$ cat src/rtl/adder64_sched_pkg.sv
// Shared types and constants for the 64-bit adder scheduler.
// Optional subtract support is enabled with `define ADDER64_SCHED_SUB_EN.
package adder64_sched_pkg;

    localparam int ADDER64_W = 64;

    typedef enum logic [1:0] {
        IDLE,
        EXEC,
        RESP
    } sched_state_e;

endpackage

$ cat src/rtl/adder64_rr_arb.sv
// Combinational round-robin arbiter: first requester at or after ptr, wrapping.
module adder64_rr_arb
    import adder64_sched_pkg::*;
#(
    parameter  int NUM_REQ = 4,
    localparam int IDW     = $clog2(NUM_REQ)
) (
    input  logic [NUM_REQ-1:0] req,
    input  logic [IDW-1:0]     ptr,
    output logic [IDW-1:0]     grant,
    output logic               any_valid
);

    int unsigned idx;

    always_comb begin
        grant     = '0;
        any_valid = 1'b0;
        idx       = 0;
        for (int unsigned i = 0; i < NUM_REQ; i++) begin
            idx = (32'(ptr) + i) % NUM_REQ;
            if (!any_valid && req[IDW'(idx)]) begin
                grant     = IDW'(idx);
                any_valid = 1'b1;
            end
        end
    end

endmodule

$ cat src/rtl/adder64_sched.sv
// Round-robin scheduler sharing one external 64-bit adder among NUM_REQ requesters.
// Define ADDER64_SCHED_SUB_EN to honour req_sub (op1 - op2 via ~op2 and cin=1).
module adder64_sched
    import adder64_sched_pkg::*;
#(
    parameter  int NUM_REQ = 4,
    localparam int IDW     = $clog2(NUM_REQ)
) (
    input  logic                               clk,
    input  logic                               rst,
    input  logic [NUM_REQ-1:0]                 req_valid,
    output logic [NUM_REQ-1:0]                 req_ready,
    input  logic [NUM_REQ-1:0][ADDER64_W-1:0]  req_op1,
    input  logic [NUM_REQ-1:0][ADDER64_W-1:0]  req_op2,
    input  logic [NUM_REQ-1:0]                 req_cin,
    input  logic [NUM_REQ-1:0]                 req_sub,
    output logic [NUM_REQ-1:0]                 rsp_valid,
    input  logic [NUM_REQ-1:0]                 rsp_ready,
    output logic [ADDER64_W-1:0]               rsp_result,
    output logic                               rsp_cout,
    output logic [ADDER64_W-1:0]               add_op1,
    output logic [ADDER64_W-1:0]               add_op2,
    output logic                               add_cin,
    input  logic [ADDER64_W-1:0]               add_result,
    input  logic                               add_cout,
    output logic                               busy,
    output logic [IDW-1:0]                     owner
);

    sched_state_e         state;
    sched_state_e         state_nxt;
    logic [IDW-1:0]       ptr;
    logic [IDW-1:0]       grant;
    logic                 any_valid;
    logic                 accept;
    logic [ADDER64_W-1:0] op2_sel;
    logic                 cin_sel;

    adder64_rr_arb #(
        .NUM_REQ (NUM_REQ)
    ) u_arb (
        .req       (req_valid),
        .ptr       (ptr),
        .grant     (grant),
        .any_valid (any_valid)
    );

    assign accept = (state == IDLE) && any_valid;

    always_ff @(posedge clk or posedge rst) begin
        if (rst) begin
            state <= IDLE;
        end else begin
            state <= state_nxt;
        end
    end

    always_comb begin
        state_nxt = state;
        unique case (state)
            IDLE:    if (any_valid) state_nxt = EXEC;
            EXEC:    state_nxt = RESP;
            RESP:    if (rsp_ready[owner]) state_nxt = RESP == RESP ? IDLE : RESP;
            default: state_nxt = IDLE;
        endcase
    end

    // req_ready is gated by rst so every output reads zero while reset is held.
    always_comb begin
        req_ready = '0;
        rsp_valid = '0;
        busy      = (state != IDLE);
        if (accept && !rst) req_ready[grant] = 1'b1;
        if (state == RESP) rsp_valid[owner] = 1'b1;
    end

    always_comb begin
        op2_sel = req_op2[grant];
        cin_sel = req_cin[grant];
`ifdef ADDER64_SCHED_SUB_EN
        if (req_sub[grant]) begin
            op2_sel = ~req_op2[grant];
            cin_sel = 1'b1;
        end
`endif
    end

`ifndef ADDER64_SCHED_SUB_EN
    logic unused_sub;
    assign unused_sub = ^req_sub;
`endif

    always_ff @(posedge clk or posedge rst) begin
        if (rst) begin
            ptr        <= '0;
            owner      <= '0;
            add_op1    <= '0;
            add_op2    <= '0;
            add_cin    <= 1'b0;
            rsp_result <= '0;
            rsp_cout   <= 1'b0;
        end else begin
            if (accept) begin
                add_op1 <= req_op1[grant];
                add_op2 <= op2_sel;
                add_cin <= cin_sel;
                owner   <= grant;
                ptr     <= (grant == IDW'(NUM_REQ - 1)) ? '0 : grant + 1'b1;
            end
            if (state == EXEC) begin
                rsp_result <= add_result;
                rsp_cout   <= add_cout;
            end
        end
    end

endmodule

$ cat config.mk
export PLATFORM = asap7
export DESIGN_NAME = adder64_sched
export DESIGN_NICKNAME = d
export VERILOG_FILES = /design/src/rtl/adder64_sched_pkg.sv /design/src/rtl/adder64_rr_arb.sv /design/src/rtl/adder64_sched.sv
export SDC_FILE = /design/constraint.sdc
export NUM_CORES = 1
export LEC_CHECK = 0
export ABC_AREA = 1
export BUFFER_PORTS_ARGS = -buffer_cell BUFx4_ASAP7_75t_R
export CORE_MARGIN = 1.2
export CORE_UTILIZATION = 30
export CORNER = WC
export DETAILED_ROUTE_END_ITERATION = 6
export GPL_TIMING_DRIVEN = 0
export PLACE_DENSITY = 0.58
export SLEW_MARGIN = 10
export SYNTH_ARGS = -nofsm -noshare
export SYNTH_HDL_FRONTEND = slang
export SYNTH_SLANG_ARGS = --single-unit
$ cat constraint.sdc
# times in ps, capacitances in fF
create_clock -name clk -period 1700 [get_ports clk]
set_clock_uncertainty 5 [all_clocks]
set_input_delay 170 -clock clk [delete_from_list [all_inputs] [get_ports clk]]
set_output_delay 170 -clock clk [all_outputs]
set_load 1 [all_outputs]
$ cat asap7_excerpts/config.mk
# From asap7/config.mk (excerpt)
# The design's config.mk overrides what is set with ?=.
export DONT_USE_CELLS          = *x1p*_ASAP7* *xp*_ASAP7*
export DONT_USE_CELLS          += SDF* ICG*
export IO_PLACER_H             ?= M4
export IO_PLACER_V             ?= M5
export PLACE_DENSITY ?= 0.60
export MIN_ROUTING_LAYER       ?= M2
export MIN_CLK_ROUTING_LAYER   ?= M4
export MAX_ROUTING_LAYER       ?= M7
$ cat asap7_excerpts/tech.lef
# From asap7/lef/asap7_tech_1x_201209.lef (excerpt)
LAYER M1
  TYPE ROUTING ;
  DIRECTION VERTICAL ;
  PITCH 0.036 ;
  WIDTH 0.018 ;
END M1
LAYER M2
  TYPE ROUTING ;
  DIRECTION HORIZONTAL ;
  WIDTH 0.018 ;
  PITCH 0.045 0.036 ;
END M2
LAYER M3
  TYPE ROUTING ;
  DIRECTION VERTICAL ;
  PITCH 0.036 ;
  WIDTH 0.018 ;
END M3
LAYER M4
  TYPE ROUTING ;
  DIRECTION HORIZONTAL ;
  PITCH 0.048 ;
  WIDTH 0.024 ;
END M4
LAYER M5
  TYPE ROUTING ;
  DIRECTION VERTICAL ;
  PITCH 0.048 ;
  WIDTH 0.024 ;
END M5
LAYER M6
  TYPE ROUTING ;
  DIRECTION HORIZONTAL ;
  PITCH 0.064 ;
  WIDTH 0.032 ;
END M6
LAYER M7
  TYPE ROUTING ;
  DIRECTION VERTICAL ;
  PITCH 0.064 ;
  WIDTH 0.032 ;
  TYPE ROUTING ;
  DIRECTION VERTICAL ;
END M7
# From asap7/lef/asap7sc7p5t_28_R_1x_220121a.lef (excerpt)
SITE asap7sc7p5t
  CLASS CORE ;
  SIZE 0.054 BY 0.270 ;
END asap7sc7p5t
$ cat asap7_excerpts/setRC.tcl
# From asap7/setRC.tcl (excerpt)
# kohm/um and fF/um, for estimates until the routed wires are extracted.
set_layer_rc -layer M2 -resistance 4.62311E-02 -capacitance 1.84542E-01
set_layer_rc -layer M3 -resistance 3.63251E-02 -capacitance 1.53955E-01
set_layer_rc -layer M4 -resistance 2.03083E-02 -capacitance 1.89434E-01
set_layer_rc -layer M5 -resistance 1.93005E-02 -capacitance 1.71593E-01
set_layer_rc -layer M6 -resistance 1.18619E-02 -capacitance 1.76146E-01
set_layer_rc -layer M7 -resistance 1.25311E-02 -capacitance 1.47030E-01
set_wire_rc -signal -resistance 3.23151E-02 -capacitance 1.73323E-01
set_wire_rc -clock -resistance 5.13971E-02 -capacitance 1.44549E-01
$ cat asap7_excerpts/cells.lib
/* Excerpt of the cell library that the flow read, with its values unchanged. Cells: for some kinds
   of gate, the type with the most total area after synthesis of the first run. Some cells of the
   worst setup path after layout of the first run are included. Delay tables are given for some arcs
   of that path, cut to the rows and columns near its slews and loads. Of an arc's conditions, only
   those that set its delay on the path are kept. The other tables are samples, cut to their first
   index points. Units and nominal conditions, the same in each file, are given once. Other cells,
   attributes and tables are omitted. */
/* asap7/lib/NLDM/asap7sc7p5t_AO_RVT_SS_nldm_211120.lib.gz */
library (asap7sc7p5t_AO_RVT_SS_nldm_211120) {
  delay_model : table_lookup;
  capacitive_load_unit (1,ff);
  leakage_power_unit : "1pW";
  time_unit : "1ps";
  voltage_unit : "1V";
  nom_temperature : 100;
  nom_voltage : 0.63;
  operating_conditions (PVT_0P63V_100C) {
    process : 1;
    temperature : 100;
    voltage : 0.63;
  }
  cell (AOI211x1_ASAP7_75t_R) {
    area : 0.17496;
    leakage_power () {
      value : 1473.67;
    }
    pin (Y) {
      direction : output;
      function : "(!A1 * !B * !C) + (!A2 * !B * !C)";
    }
    pin (A1) {
      direction : input;
      capacitance : 0.760731;
    }
    pin (A2) {
      direction : input;
      capacitance : 0.842862;
    }
    pin (B) {
      direction : input;
      capacitance : 0.820116;
    }
    pin (C) {
      direction : input;
      capacitance : 0.904409;
    }
  }
}
/* asap7/lib/NLDM/asap7sc7p5t_INVBUF_RVT_SS_nldm_220122.lib.gz */
library (asap7sc7p5t_INVBUF_RVT_SS_nldm_211120) {
  lu_table_template (delay_template_7x7_x1) {
    variable_1 : input_net_transition;
    variable_2 : total_output_net_capacitance;
  }
  cell (BUFx6f_ASAP7_75t_R) {
    area : 0.1458;
    pin (Y) {
      direction : output;
      function : "A";
      timing () {
        related_pin : "A";
        timing_sense : positive_unate;
        timing_type : combinational;
        cell_rise (delay_template_7x7_x1) {
          index_1 ("10, 20, 40, 80");
          index_2 ("11.52, 23.04");
          values ( \
            "32.9521, 45.683", \
            "36.5101, 49.2132", \
            "43.1712, 55.8653", \
            "52.7456, 65.4894" \
          );
        }
      }
    }
    pin (A) {
      direction : input;
      capacitance : 1.11924;
    }
  }
}
/* asap7/lib/NLDM/asap7sc7p5t_OA_RVT_SS_nldm_211120.lib.gz */
library (asap7sc7p5t_OA_RVT_SS_nldm_211120) {
  lu_table_template (delay_template_7x7_x1) {
    variable_1 : input_net_transition;
    variable_2 : total_output_net_capacitance;
  }
  power_lut_template (power_template_7x7_x1) {
    variable_1 : input_transition_time;
    variable_2 : total_output_net_capacitance;
  }
  cell (OAI21x1_ASAP7_75t_R) {
    area : 0.11664;
    leakage_power () {
      value : 1909.21;
    }
    pin (Y) {
      direction : output;
      function : "(!A1 * !A2) + (!B)";
      timing () {
        related_pin : "B";
        timing_sense : negative_unate;
        timing_type : combinational;
        when : "(!A1 * A2)";
        cell_fall (delay_template_7x7_x1) {
          index_1 ("20, 40, 80, 160");
          index_2 ("1.44, 2.88, 5.76");
          values ( \
            "19.6217, 26.0018, 38.6751", \
            "25.5968, 32.918, 45.6785", \
            "33.9448, 43.7124, 59.3138", \
            "45.199, 58.4517, 79.5789" \
          );
        }
      }
      internal_power () {
        related_pin : "B";
        when : "(!A1 * A2)";
        rise_power (power_template_7x7_x1) {
          index_1 ("5, 10, 20");
          index_2 ("0.72, 1.44, 2.88");
          values ( \
            "0.260313, 0.26357, 0.266428", \
            "0.255686, 0.258936, 0.263544", \
            "0.249446, 0.253824, 0.256895" \
          );
        }
      }
    }
    pin (A1) {
      direction : input;
      capacitance : 1.02824;
    }
    pin (A2) {
      direction : input;
      capacitance : 0.874367;
    }
    pin (B) {
      direction : input;
      capacitance : 1.16756;
    }
  }
}
/* asap7/lib/NLDM/asap7sc7p5t_SEQ_RVT_SS_nldm_220123.lib */
library (asap7sc7p5t_SEQ_RVT_SS_nldm_220123) {
  lu_table_template (delay_template_7x7) {
    variable_1 : input_net_transition;
    variable_2 : total_output_net_capacitance;
  }
  power_lut_template (passive_power_template_7x1) {
    variable_1 : input_transition_time;
  }
  cell (DFFASRHQNx1_ASAP7_75t_R) {
    area : 0.37908;
    leakage_power () {
      value : 4004.39;
    }
    pin (QN) {
      direction : output;
      function : "IQN";
      timing () {
        related_pin : "CLK";
        timing_sense : non_unate;
        timing_type : rising_edge;
        cell_rise (delay_template_7x7) {
          index_1 ("20, 40, 80");
          index_2 ("1.44, 2.88, 5.76");
          values ( \
            "89.1247, 102.605, 124.919", \
            "96.0466, 109.524, 131.846", \
            "106.946, 120.426, 142.748" \
          );
        }
      }
    }
    pin (CLK) {
      direction : input;
      capacitance : 0.433982;
      internal_power () {
        when : "(!D * !RESETN * !SETN * !QN)";
        rise_power (passive_power_template_7x1) {
          index_1 ("5, 10");
          values ( \
            "0.212268, 0.210696" \
          );
        }
      }
    }
    pin (D) {
      direction : input;
      capacitance : 0.527811;
    }
    pin (RESETN) {
      direction : input;
      capacitance : 0.704025;
    }
    pin (SETN) {
      direction : input;
      capacitance : 1.02641;
    }
    ff (IQN,IQNN) {
      clear : "!SETN";
      clocked_on : "CLK";
      next_state : "!D";
      preset : "!RESETN";
    }
  }
}
/* asap7/lib/NLDM/asap7sc7p5t_SIMPLE_RVT_SS_nldm_211120.lib.gz */
library (asap7sc7p5t_SIMPLE_RVT_SS_nldm_211120) {
  lu_table_template (delay_template_7x7_x1) {
    variable_1 : input_net_transition;
    variable_2 : total_output_net_capacitance;
  }
  cell (AND3x1_ASAP7_75t_R) {
    area : 0.08748;
    pin (Y) {
      direction : output;
      function : "(A * B * C)";
      timing () {
        related_pin : "A";
        timing_sense : positive_unate;
        timing_type : combinational;
        cell_rise (delay_template_7x7_x1) {
          index_1 ("20, 40, 80");
          index_2 ("0.72, 1.44");
          values ( \
            "36.3848, 42.2546", \
            "42.2451, 48.0964", \
            "51.2541, 57.2655" \
          );
        }
      }
    }
    pin (A) {
      direction : input;
      capacitance : 0.548668;
    }
    pin (B) {
      direction : input;
      capacitance : 0.511133;
    }
    pin (C) {
      direction : input;
      capacitance : 0.510343;
    }
  }
  cell (NAND2x1_ASAP7_75t_R) {
    area : 0.08748;
    leakage_power () {
      value : 1019.9;
    }
    pin (Y) {
      direction : output;
      function : "(!A) + (!B)";
    }
    pin (A) {
      direction : input;
      capacitance : 0.924899;
    }
    pin (B) {
      direction : input;
      capacitance : 0.924444;
    }
  }
  cell (NAND2x2_ASAP7_75t_R) {
    area : 0.1458;
    pin (Y) {
      direction : output;
      function : "(!A) + (!B)";
      timing () {
        related_pin : "A";
        timing_sense : negative_unate;
        timing_type : combinational;
        cell_rise (delay_template_7x7_x1) {
          index_1 ("40, 80, 160");
          index_2 ("5.76, 11.52, 23.04");
          values ( \
            "42.0363, 60.6491, 97.5008", \
            "56.1302, 75.4847, 112.696", \
            "76.3554, 102.763, 143.117" \
          );
        }
      }
    }
    pin (A) {
      direction : input;
      capacitance : 1.79122;
    }
    pin (B) {
      direction : input;
      capacitance : 1.91095;
    }
  }
  cell (NOR2x1_ASAP7_75t_R) {
    area : 0.08748;
    leakage_power () {
      value : 1352.53;
    }
    pin (Y) {
      direction : output;
      function : "(!A * !B)";
      timing () {
        related_pin : "B";
        timing_sense : negative_unate;
        timing_type : combinational;
        cell_fall (delay_template_7x7_x1) {
          index_1 ("20, 40");
          index_2 ("0.72, 1.44");
          values ( \
            "15.4593, 19.281", \
            "20.5977, 25.8017" \
          );
        }
      }
    }
    pin (A) {
      direction : input;
      capacitance : 0.940205;
    }
    pin (B) {
      direction : input;
      capacitance : 0.955654;
    }
  }
  cell (XOR2x1_ASAP7_75t_R) {
    area : 0.17496;
    pin (Y) {
      direction : output;
      function : "(A * !B) + (!A * B)";
      timing () {
        related_pin : "A";
        timing_sense : positive_unate;
        timing_type : combinational;
        when : "!B";
        cell_rise (delay_template_7x7_x1) {
          index_1 ("80, 160");
          index_2 ("0.72, 1.44, 2.88, 5.76");
          values ( \
            "45.121, 50.0393, 59.4931, 78.0837", \
            "57.3683, 62.2911, 71.6717, 90.0891" \
          );
        }
      }
    }
    pin (A) {
      direction : input;
      capacitance : 1.40758;
    }
    pin (B) {
      direction : input;
      capacitance : 1.41527;
    }
  }
}
## The excerpt's cells in the synthesized netlist of the first run

Instances and area:

| cell | number | area (sq um) |
|---|---|---|
| DFFASRHQNx1 | 200 | 75.816 |
| OAI21x1 | 267 | 31.143 |
| NAND2x1 | 277 | 24.232 |
| NOR2x1 | 266 | 23.270 |
| AOI211x1 | 129 | 22.570 |
| AND3x1 | 77 | 6.736 |
| BUFx6f | 16 | 2.333 |
| NAND2x2 | 6 | 0.875 |
| XOR2x1 | 1 | 0.175 |
| other types (20) | 689 | 51.263 |
| total | 1928 | 238.412 |

## Worst setup path after layout of the first run, arc by arc

With extracted wires. A load is pins plus wire; the timer also models wire resistance, so a delay can differ from the table's value at that load.

| start of the path | value |
|---|---|
| kind | register to output |
| clock arrival at the launching flip-flop | 117.7 ps |

Arc by arc:

| cell | arc | edges | wire delay to the input (ps) | input slew (ps) | fanout | load capacitance (fF) | arc delay (ps) |
|---|---|---|---|---|---|---|---|
| DFFASRHQNx1 | CLK -> QN | rise -> rise | 0.0 | 22.3 | 5 | 5.36 | 122.2 |
| XOR2x1 | A -> Y | rise -> rise | 0.5 | 98.5 | 2 | 2.44 | 59.3 |
| OAI21x1 | B -> Y | rise -> fall | 0.2 | 57.6 | 3 | 4.14 | 43.6 |
| NAND2x2 | A -> Y | fall -> rise | 0.4 | 54.6 | 6 | 6.00 | 47.8 |
| INVx2 | A -> Y | rise -> fall | 0.2 | 60.0 | 1 | 2.12 | 23.2 |
| NAND2x2 | B -> Y | fall -> rise | 0.3 | 25.3 | 2 | 3.16 | 25.2 |
| NOR2x1 | B -> Y | rise -> fall | 0.2 | 36.0 | 1 | 1.23 | 23.0 |
| AOI21x1 | B -> Y | fall -> rise | 0.1 | 30.0 | 1 | 1.34 | 26.5 |
| BUFx6f | A -> Y | rise -> rise | 0.2 | 33.0 | 9 | 18.70 | 47.1 |
| BUFx12f | A -> Y | rise -> rise | 3.7 | 54.9 | 10 | 13.74 | 40.5 |
| BUFx3 | A -> Y | rise -> rise | 4.0 | 28.7 | 10 | 9.94 | 48.8 |
| AND3x1 | A -> Y | rise -> rise | 1.4 | 56.1 | 1 | 1.09 | 48.9 |
| BUFx4 | A -> Y | rise -> rise | 0.2 | 26.0 | 1 | 2.41 | 40.1 |

| at the end point | value |
|---|---|
| data arrival time | 725.6 ps |
| data required time | 1525.0 ps |
| slack | 799.4 ps |

==> flow_summary.ini, run 1 <==
[critical_path]
start_kind = flip-flop
crit_slowest_cell = DFFASRHQNx1
crit_top_cell = NAND2x2
path_buf_inv = 5
ff2ff_path_depth = 14
cpPeakStageDelay_ps = 122
critPathKind = flip-flop to primary output
path_cells = XOR2x1, OAI21x1, NAND2x2, INVx2, NAND2x2, NOR2x1, AOI21x1, BUFx6f, BUFx12f, BUFx3, AND3x1, BUFx4
required_ps = 1525
cp_max_fo = 10
timing.rr.start = ptr[0]
end_kind = primary output
critPathArrivalTime_ps = 726
reg2reg_slack_ps = 1049
rr_endpoint = add_op2[46]
cp_top_family = buffers and inverters

[synthesis]
yosysSeqAreaShare_pct = 31.8
syn_area_sq_um = 238
ys_types = 29
synthCells = 1928
postSynthAreaPerCell_sq_um = 0.124
yosys_warnings = 1
ys_seq_elements = 200

[clock_tree]
cts_tree = built
clk_latency_ps = 120
clkSlewWorstSetupHoldPaths_ps = 23
clockRootBuffer = BUFx8
hold_buffers = 0
cts_setup_buffers = 0
cts_resized = 0
cts_buffer_depth = 2
cts.sinks = 200
cts.htree.levels = 4
numCtsBuffers = 17

[cells_and_area]
register_area_sq_um = 75.8
nets = 3543
multi_input_area_sq_um = 133
areaGrowthSynthToFinish_pct = 45.2
drive_gt1_share_pct = 33.9
antennaDiodeCount = 0
final_cell_mix = 795 x BUFx4, 332 x INVx1, 277 x NAND2x1, 267 x OAI21x1, 266 x NOR2x1
nFillCells = 4158
final_common_cell = BUFx4

[placement]
hpwl_mm = 7.78
place.gp.congestion = 0.593
portBuffers = 795

[floorplan]
chipHeight_microns = 30.6
io_pins = 800
core_area_sq_um = 782
die_w_microns = 30.6
die_area_sq_um = 936
initial_core_util_pct = 30.5
rows = 103

[drt]
firstDrtPassIters = 4
drt-initial-drc-count = 291
via_count = 21300
wirelength_mm = 9.25
ant_nets = 0
vias_per_cell = 6.63
routedWlPerCell_microns = 2.87
drcViolationCount = 0

[global_route]
grt_pass1_vias = 20600
grt_max_degree = 33
grt_pass1_wl_mm = 13.1
overflow = 0
grt_usage_pct = 11.7

[run]
cap_viol_max_count = 0

[sta]
maxSlewHeadroom_pct = 59.9
timing.final.max_slew_violations = 0
fmax_mhz = 1110
rsz0062_at_grt = no
finalSetupTns_ps = 0
worstMarginPinSlew_ps = 128
final_hold_viol_count = 0
period_needed_ps = 901
finalCritPeriodShare_pct = 53.0
setup_viol = 0

[outcome]
status = finished, final reports clean

[hold_path]
hold_path.class = input pin to async pin
[state kept, by name (all words and copies together), names as in the netlist]
signal	count
add_cin	1
rsp_cout	1
rsp_result	64
ptr	2
add_op1	64
state	2
add_op2	64
owner	2
[routing by layer]
| layer | wire length (microns) | share of wire [%] | GRT usage [%] |
|---|---|---|---|
| M2 | 3200 | 35 | 23.8 |
| M3 | 3810 | 41 | 20.3 |
| M4 | 1230 | 13 | 6.75 |
| M5 | 1020 | 11 | 7.40 |
| M6 | 0 | 0 | 0 |
| M7 | 0 | 0 | 0 |
[cells in the mapped netlist]
cell type,number,area [sq um]
BUFx4f,6,0.700
OAI21x1,267,31.1
AOI211x1,129,22.6
INVx2,3,0.175
AOI21x1,125,14.6
AO21x1,68,5.95
INVx3,2,0.146
BUFx2,83,6.05
XNOR2x2,1,0.160
NAND2x2,6,0.875
BUFx5,4,0.467
BUFx3,32,2.80
TIEHIx1,1,0.0437
OAI22x1,1,0.146
OR5x1,1,0.117
BUFx12f,9,2.36
NAND2x1,277,24.2
AND2x2,3,0.262
NAND3x1,12,1.92
AND3x1,77,6.74
NOR3x1,1,0.160
BUFx8,2,0.350
NOR2x1,266,23.3
NOR2x2,1,0.146
XOR2x1,1,0.175
INVx1,333,14.6
DFFASRHQNx1,200,75.8
XOR2x2,1,0.160
BUFx6f,16,2.33
[cell families (layout without fill, tap and decap cells)]
kind of cell,count (synthesis),after routing,share of synthesized area [%]
simple gates,644,644,24.2
compound gates,590,590,31.2
buf+inv,490,1324,12.6
flops,200,200,31.8
xor+xnor,3,3,0.208
other cells,1,200,0.0183
[area by class of cell]
type / instances / area share [%]
tie cells: 200 / 2.53
plain buffers: 152 / 4.35
well taps: 258 / 2.17
inverters: 338 / 4.31
multi-input cells: 1237 / 38.3
clock buffers: 20 / 1.66
clock inverters: 12 / 0.716
flip-flops and latches: 200 / 21.9
repair buffers: 802 / 24.0
[worst register-to-register path: stages (launching register included)]
cell	delay, ps
DFFASRHQNx1	92
BUFx6f	43
NAND2x2	26
INVx1	23
OAI21x1	45
NAND2x2	37
INVx2	23
NAND2x2	20
NAND2x2	26
BUFx2	80
BUFx2	91
AOI21x1	36
OAI21x1	32
NAND2x1	19
OAI21x1	20
[per-stage QoR]
step	worst slack, ps	util [%]	cell area (sq um)	hold WS [ps]	instances
floorplan	559	-	247	99.8	2127
global placement	137	42.9	336	96.8	3180
detailed placement	853	43.2	338	96.9	3187
CTS	789	44.2	346	73.0	3219
global route	765	44.2	346	74.6	3219
finish	799	44.2	346	80.4	3219
[worst max-delay path by stage]
stage          cells after the start    startpoint  slack [ps]        endpoint
2_1_floorplan                      1           rst         559         add_cin
3_3_place_gp                       2           rst         137  rsp_result[15]
3_5_place_dp                      14  req_valid[2]         853    req_ready[1]
4_1_cts                           12        ptr[1]         789    req_ready[1]
5_1_grt                           12        ptr[1]         765    req_ready[1]
6_report                          12        ptr[1]         799    req_ready[1]
Power of run 1 is not shown: default switching activity piles up to over one toggle a cycle in this logic, so the estimate is an artifact.
==> inputs of run 2 (changes only) <==
Clock period 1700 ps to 930 ps, I/O delays scaled along.
==> flow_summary.ini, run 2 (synthesized netlist as in run 1, its figures left out) <==
[outcome]
status = finished, final reports clean

[sta]
finalCritPeriodShare_pct = 89.1
timing.final.max_slew_violations = 0
finalSetupTns_ps = 0
fmax_mhz = 1210
period_needed_ps = 828
rsz0062_at_grt = no
maxSlewHeadroom_pct = 60.7
worstMarginPinSlew_ps = 126
final_hold_viol_count = 0
setup_viol = 0

[clock_tree]
clk_latency_ps = 120
numCtsBuffers = 17
cts_resized = 0
clkSlewWorstSetupHoldPaths_ps = 26
cts_setup_buffers = 0
cts.sinks = 200
clockRootBuffer = BUFx8
cts_buffer_depth = 2
cts.htree.levels = 4
cts_tree = built
hold_buffers = 1

[critical_path]
crit_top_cell = NAND2x2
required_ps = 832
critPathArrivalTime_ps = 730
cp_top_family = buffers and inverters
start_kind = flip-flop
cp_max_fo = 10
critPathKind = flip-flop to primary output
path_buf_inv = 5
crit_slowest_cell = DFFASRHQNx1
end_kind = primary output
timing.rr.start = ptr[0]
cpPeakStageDelay_ps = 122
crit_path_start = ptr[1]
path_cells = XOR2x1, OAI21x1, NAND2x2, INVx2, NAND2x2, NOR2x1, AOI21x1, BUFx6f, BUFx12f, BUFx3, AND3x1, BUFx4

[hold_path]
hp-start = req_op1[147]
hold_path.class = input pin to flip-flop

[placement]
place.gp.congestion = 0.605
portBuffers = 795
hpwl_mm = 7.88

[cells_and_area]
final_cell_mix = 795 x BUFx4, 332 x INVx1, 277 x NAND2x1, 267 x OAI21x1, 266 x NOR2x1
drive_gt1_share_pct = 33.9
areaGrowthSynthToFinish_pct = 45.5
antennaDiodeCount = 0
nFillCells = 4234
largest_registers = add_op1: 64 flops, add_op2: 64 flops, rsp_result: 64 flops
final_common_cell = BUFx4
nets = 3542

[floorplan]
io_pins = 800
core_area_sq_um = 782
rows = 103
initial_core_util_pct = 30.5
die_area_sq_um = 936
chipHeight_microns = 30.6
die_w_microns = 30.6

[drt]
wirelength_mm = 9.31
drcViolationCount = 0
vias_per_cell = 6.65
drt-initial-drc-count = 314
ant_nets = 0
routedWlPerCell_microns = 2.89
via_count = 21400
firstDrtPassIters = 4

[global_route]
grt_max_degree = 42
grt_usage_pct = 11.7
grt_pass1_wl_mm = 13.1
grt_pass1_vias = 20500
overflow = 0

[run]
cap_viol_max_count = 0
==> run 2: cell count changes in the layout (fill, tap and decap cells not counted), moves of 2 or more <==
cell and change:
CKINVDCx6p67 +2, CKINVDCx10 +2, INVx8 -2, BUFx12f -2, INVx4 -2, BUFx24 +2, INVx6 +2
==> run 2: worst min-delay path: stages <==
cell and delay [ps]:
BUFx4 34, AOI211x1 23, OAI21x1 14
==> run 2: path summary, 6_finish.rpt <==
path / to / slack, ps / depth (start not counted)
worst max-delay path: req_ready[1] / 102 / 12
worst min-delay path: add_op1[19] / 15 / 3
worst max register to register: add_op2[48] / 279 / 13
worst min register to register: rsp_result[3] / 97 / 2
max in group asynchronous: rsp_result[12] / 720 / 5
min in group asynchronous: add_op1[53] / 25 / 3
==> run 2: area by class of cell <==
type                    instances  area, sq um  area share, %
multi-input cells            1237          133           38.2
repair buffers                801         83.0           23.9
flip-flops and latches        200         75.8           21.9
plain buffers                 152         15.1           4.34
inverters                     338         15.0           4.31
tie cells                     200         8.75           2.52
well taps                     258         7.52           2.17
clock buffers                  18         5.38           1.55
clock inverters                14         3.73           1.08
==> run 2: through the flow <==
stage / area (sq um) / std cells / hold slack [ps] / util [%] / worst slack, ps
after global placement: 336 / 3180 / 96.9 / 42.9 / 111
after global routing: 347 / 3218 / 6.89 / 44.3 / 59.7
after CTS: 347 / 3218 / 6.63 / 44.3 / 85.7
final: 347 / 3218 / 14.6 / 44.3 / 102
after floorplan: 247 / 2127 / 99.8 / - / 338
after detailed placement: 338 / 3185 / 97.1 / 43.2 / 222
==> run 2: per-layer routing <==
layer / GRT usage, % / vias up / routed length (microns)
M1: - / 7953 / -
M2: 24.3 / 11300 / 3230
M3: 20.3 / 1617 / 3820
M4: 6.35 / 561 / 1230
M5: 7.46 / 10 / 1020
M6: 0.132 / 0 / 11
M7: 0 / - / 0
Power of run 2 is left out for the same reason.
==> inputs of run 3 (changes only) <==
Settings changed: PLACE_DENSITY 0.58 to 0.61.
==> flow_summary.ini, run 3 (synthesized netlist as in run 1, its figures left out) <==
[drt]
wirelength_mm = 9.17
firstDrtPassIters = 4
drt-initial-drc-count = 299
routedWlPerCell_microns = 2.85
wl_m4_mm = 1.18
vias_per_cell = 6.61
dr_wl_m3_mm = 3.96
drcViolationCount = 0
m2Wirelength_mm = 3.16
ant_nets = 0
via_count = 21300

[clock_tree]
cts_setup_buffers = 0
clk_latency_ps = 120
cts.sinks = 200
cts_tree = built
cts.htree.levels = 4
clkSlewWorstSetupHoldPaths_ps = 25
numCtsBuffers = 17
cts_resized = 0
cts_buffer_depth = 2
clockRootBuffer = BUFx8

[floorplan]
core_area_sq_um = 782
chipHeight_microns = 30.6
die_area_sq_um = 936
initial_core_util_pct = 30.5
io_pins = 800
die_w_microns = 30.6
rows = 103

[critical_path]
path_buf_inv = 5
critPathKind = flip-flop to primary output
end_kind = primary output
path_cells = XOR2x1, OAI21x1, NAND2x2, INVx2, NAND2x2, NOR2x1, AOI21x1, BUFx6f, BUFx12f, BUFx3, AND3x1, BUFx4
reg2reg_slack_ps = 282
crit_slowest_cell = DFFASRHQNx1
cp_top_family = buffers and inverters
critPathArrivalTime_ps = 712
cpPeakStageDelay_ps = 122
rr_endpoint = add_op1[3]
timing.rr.start = ptr[0]
cp_max_fo = 10
start_kind = flip-flop
crit_path_start = ptr[1]
crit_top_cell = NAND2x2
required_ps = 832
ff2ff_path_depth = 13

[run]
cap_viol_max_count = 0

[cells_and_area]
instances_no_fill = 3220
fin_util_pct = 44.2
drive_gt1_share_pct = 33.9
nFillCells = 4084
areaGrowthSynthToFinish_pct = 45.2
nets = 3544
largest_registers = add_op1: 64 flops, add_op2: 64 flops, rsp_result: 64 flops
antennaDiodeCount = 0
final_common_cell = BUFx4
final_cell_mix = 795 x BUFx4, 332 x INVx1, 277 x NAND2x1, 267 x OAI21x1, 266 x NOR2x1

[placement]
portBuffers = 795
dp_cells = 3184
place.gp.congestion = 0.600
hpwl_mm = 7.76

[outcome]
status = finished, final reports clean

[sta]
rsz0062_at_grt = no
final_hold_viol_count = 0
period_needed_ps = 810
maxSlewHeadroom_pct = 60.1
finalSetupTns_ps = 0
fin_hold_ws_ps = 15.1
timing.final.max_slew_violations = 0
finalCritPeriodShare_pct = 87.1
worstMarginPinSlew_ps = 128
setup_viol = 0
fmax_mhz = 1230

[hold_path]
hold_path_end = add_op2[49]
hp-start = req_op2[177]
hold_depth = 3
hold_path.class = input pin to flip-flop

[global_route]
overflow = 0
grt_max_degree = 46
grt_pass1_wl_mm = 13.0
grt_usage_pct = 11.6
grt_pass1_vias = 20800
==> run 3: cell types whose count changed in the layout (fill, tap and decap cells not counted), sizes merged <==
cell,delta
BUF,+2
INV,+3
CKINVDC,-3
==> run 3: area by class of cell <==
type	instances	area (sq um)	share of cell area [%]
buffer	152	15.1	4.35
clock buffer	18	5.38	1.55
clock inverter	14	2.90	0.838
inverter	338	15.0	4.32
multi-input combinational	1237	133	38.3
sequential	200	75.8	21.9
tap	258	7.52	2.17
tie	200	8.75	2.53
timing repair buffer	803	83.1	24.0
==> run 3: what timing repair did <==
item / in CTS / in global routing
setup endpoints to repair: 0 / 0
endpoints found under the hold margin: 5 / 0
hold buffers: 4 / 0
==> run 3: worst min-delay path, cell delays in order <==
cell and delay (ps):
BUFx4 34, AOI211x1 24, OAI21x1 15
==> run 3: metrics by stage <==
| stage | cell area [sq um] | setup WS (ps) |
|---|---|---|
| detailed placement | 337 | 243 |
| finish | 346 | 120 |
| global placement | 336 | 119 |
| global route | 346 | 79.1 |
| CTS | 346 | 109 |
| floorplan | 247 | 338 |
==> run 3: metal layers <==
layer,vias up,GRT usage [%]
M7,-,0
M6,0,0
M5,4,6.26
M4,522,6.27
M3,1506,21.3
M2,11300,23.7
M1,7957,-
==> run 3: worst max-delay path by stage <==
| stage | to | slack, ps | cells past startpoint |
|---|---|---|---|
| floorplan | req_ready[0] | 338 | 11 |
| global placement | rsp_result[40] | 119 | 2 |
| detailed placement | req_ready[0] | 243 | 12 |
| CTS | req_ready[0] | 109 | 12 |
| global route | req_ready[0] | 79 | 12 |
| finish | req_ready[0] | 120 | 12 |
Power of run 3 is left out for the same reason.
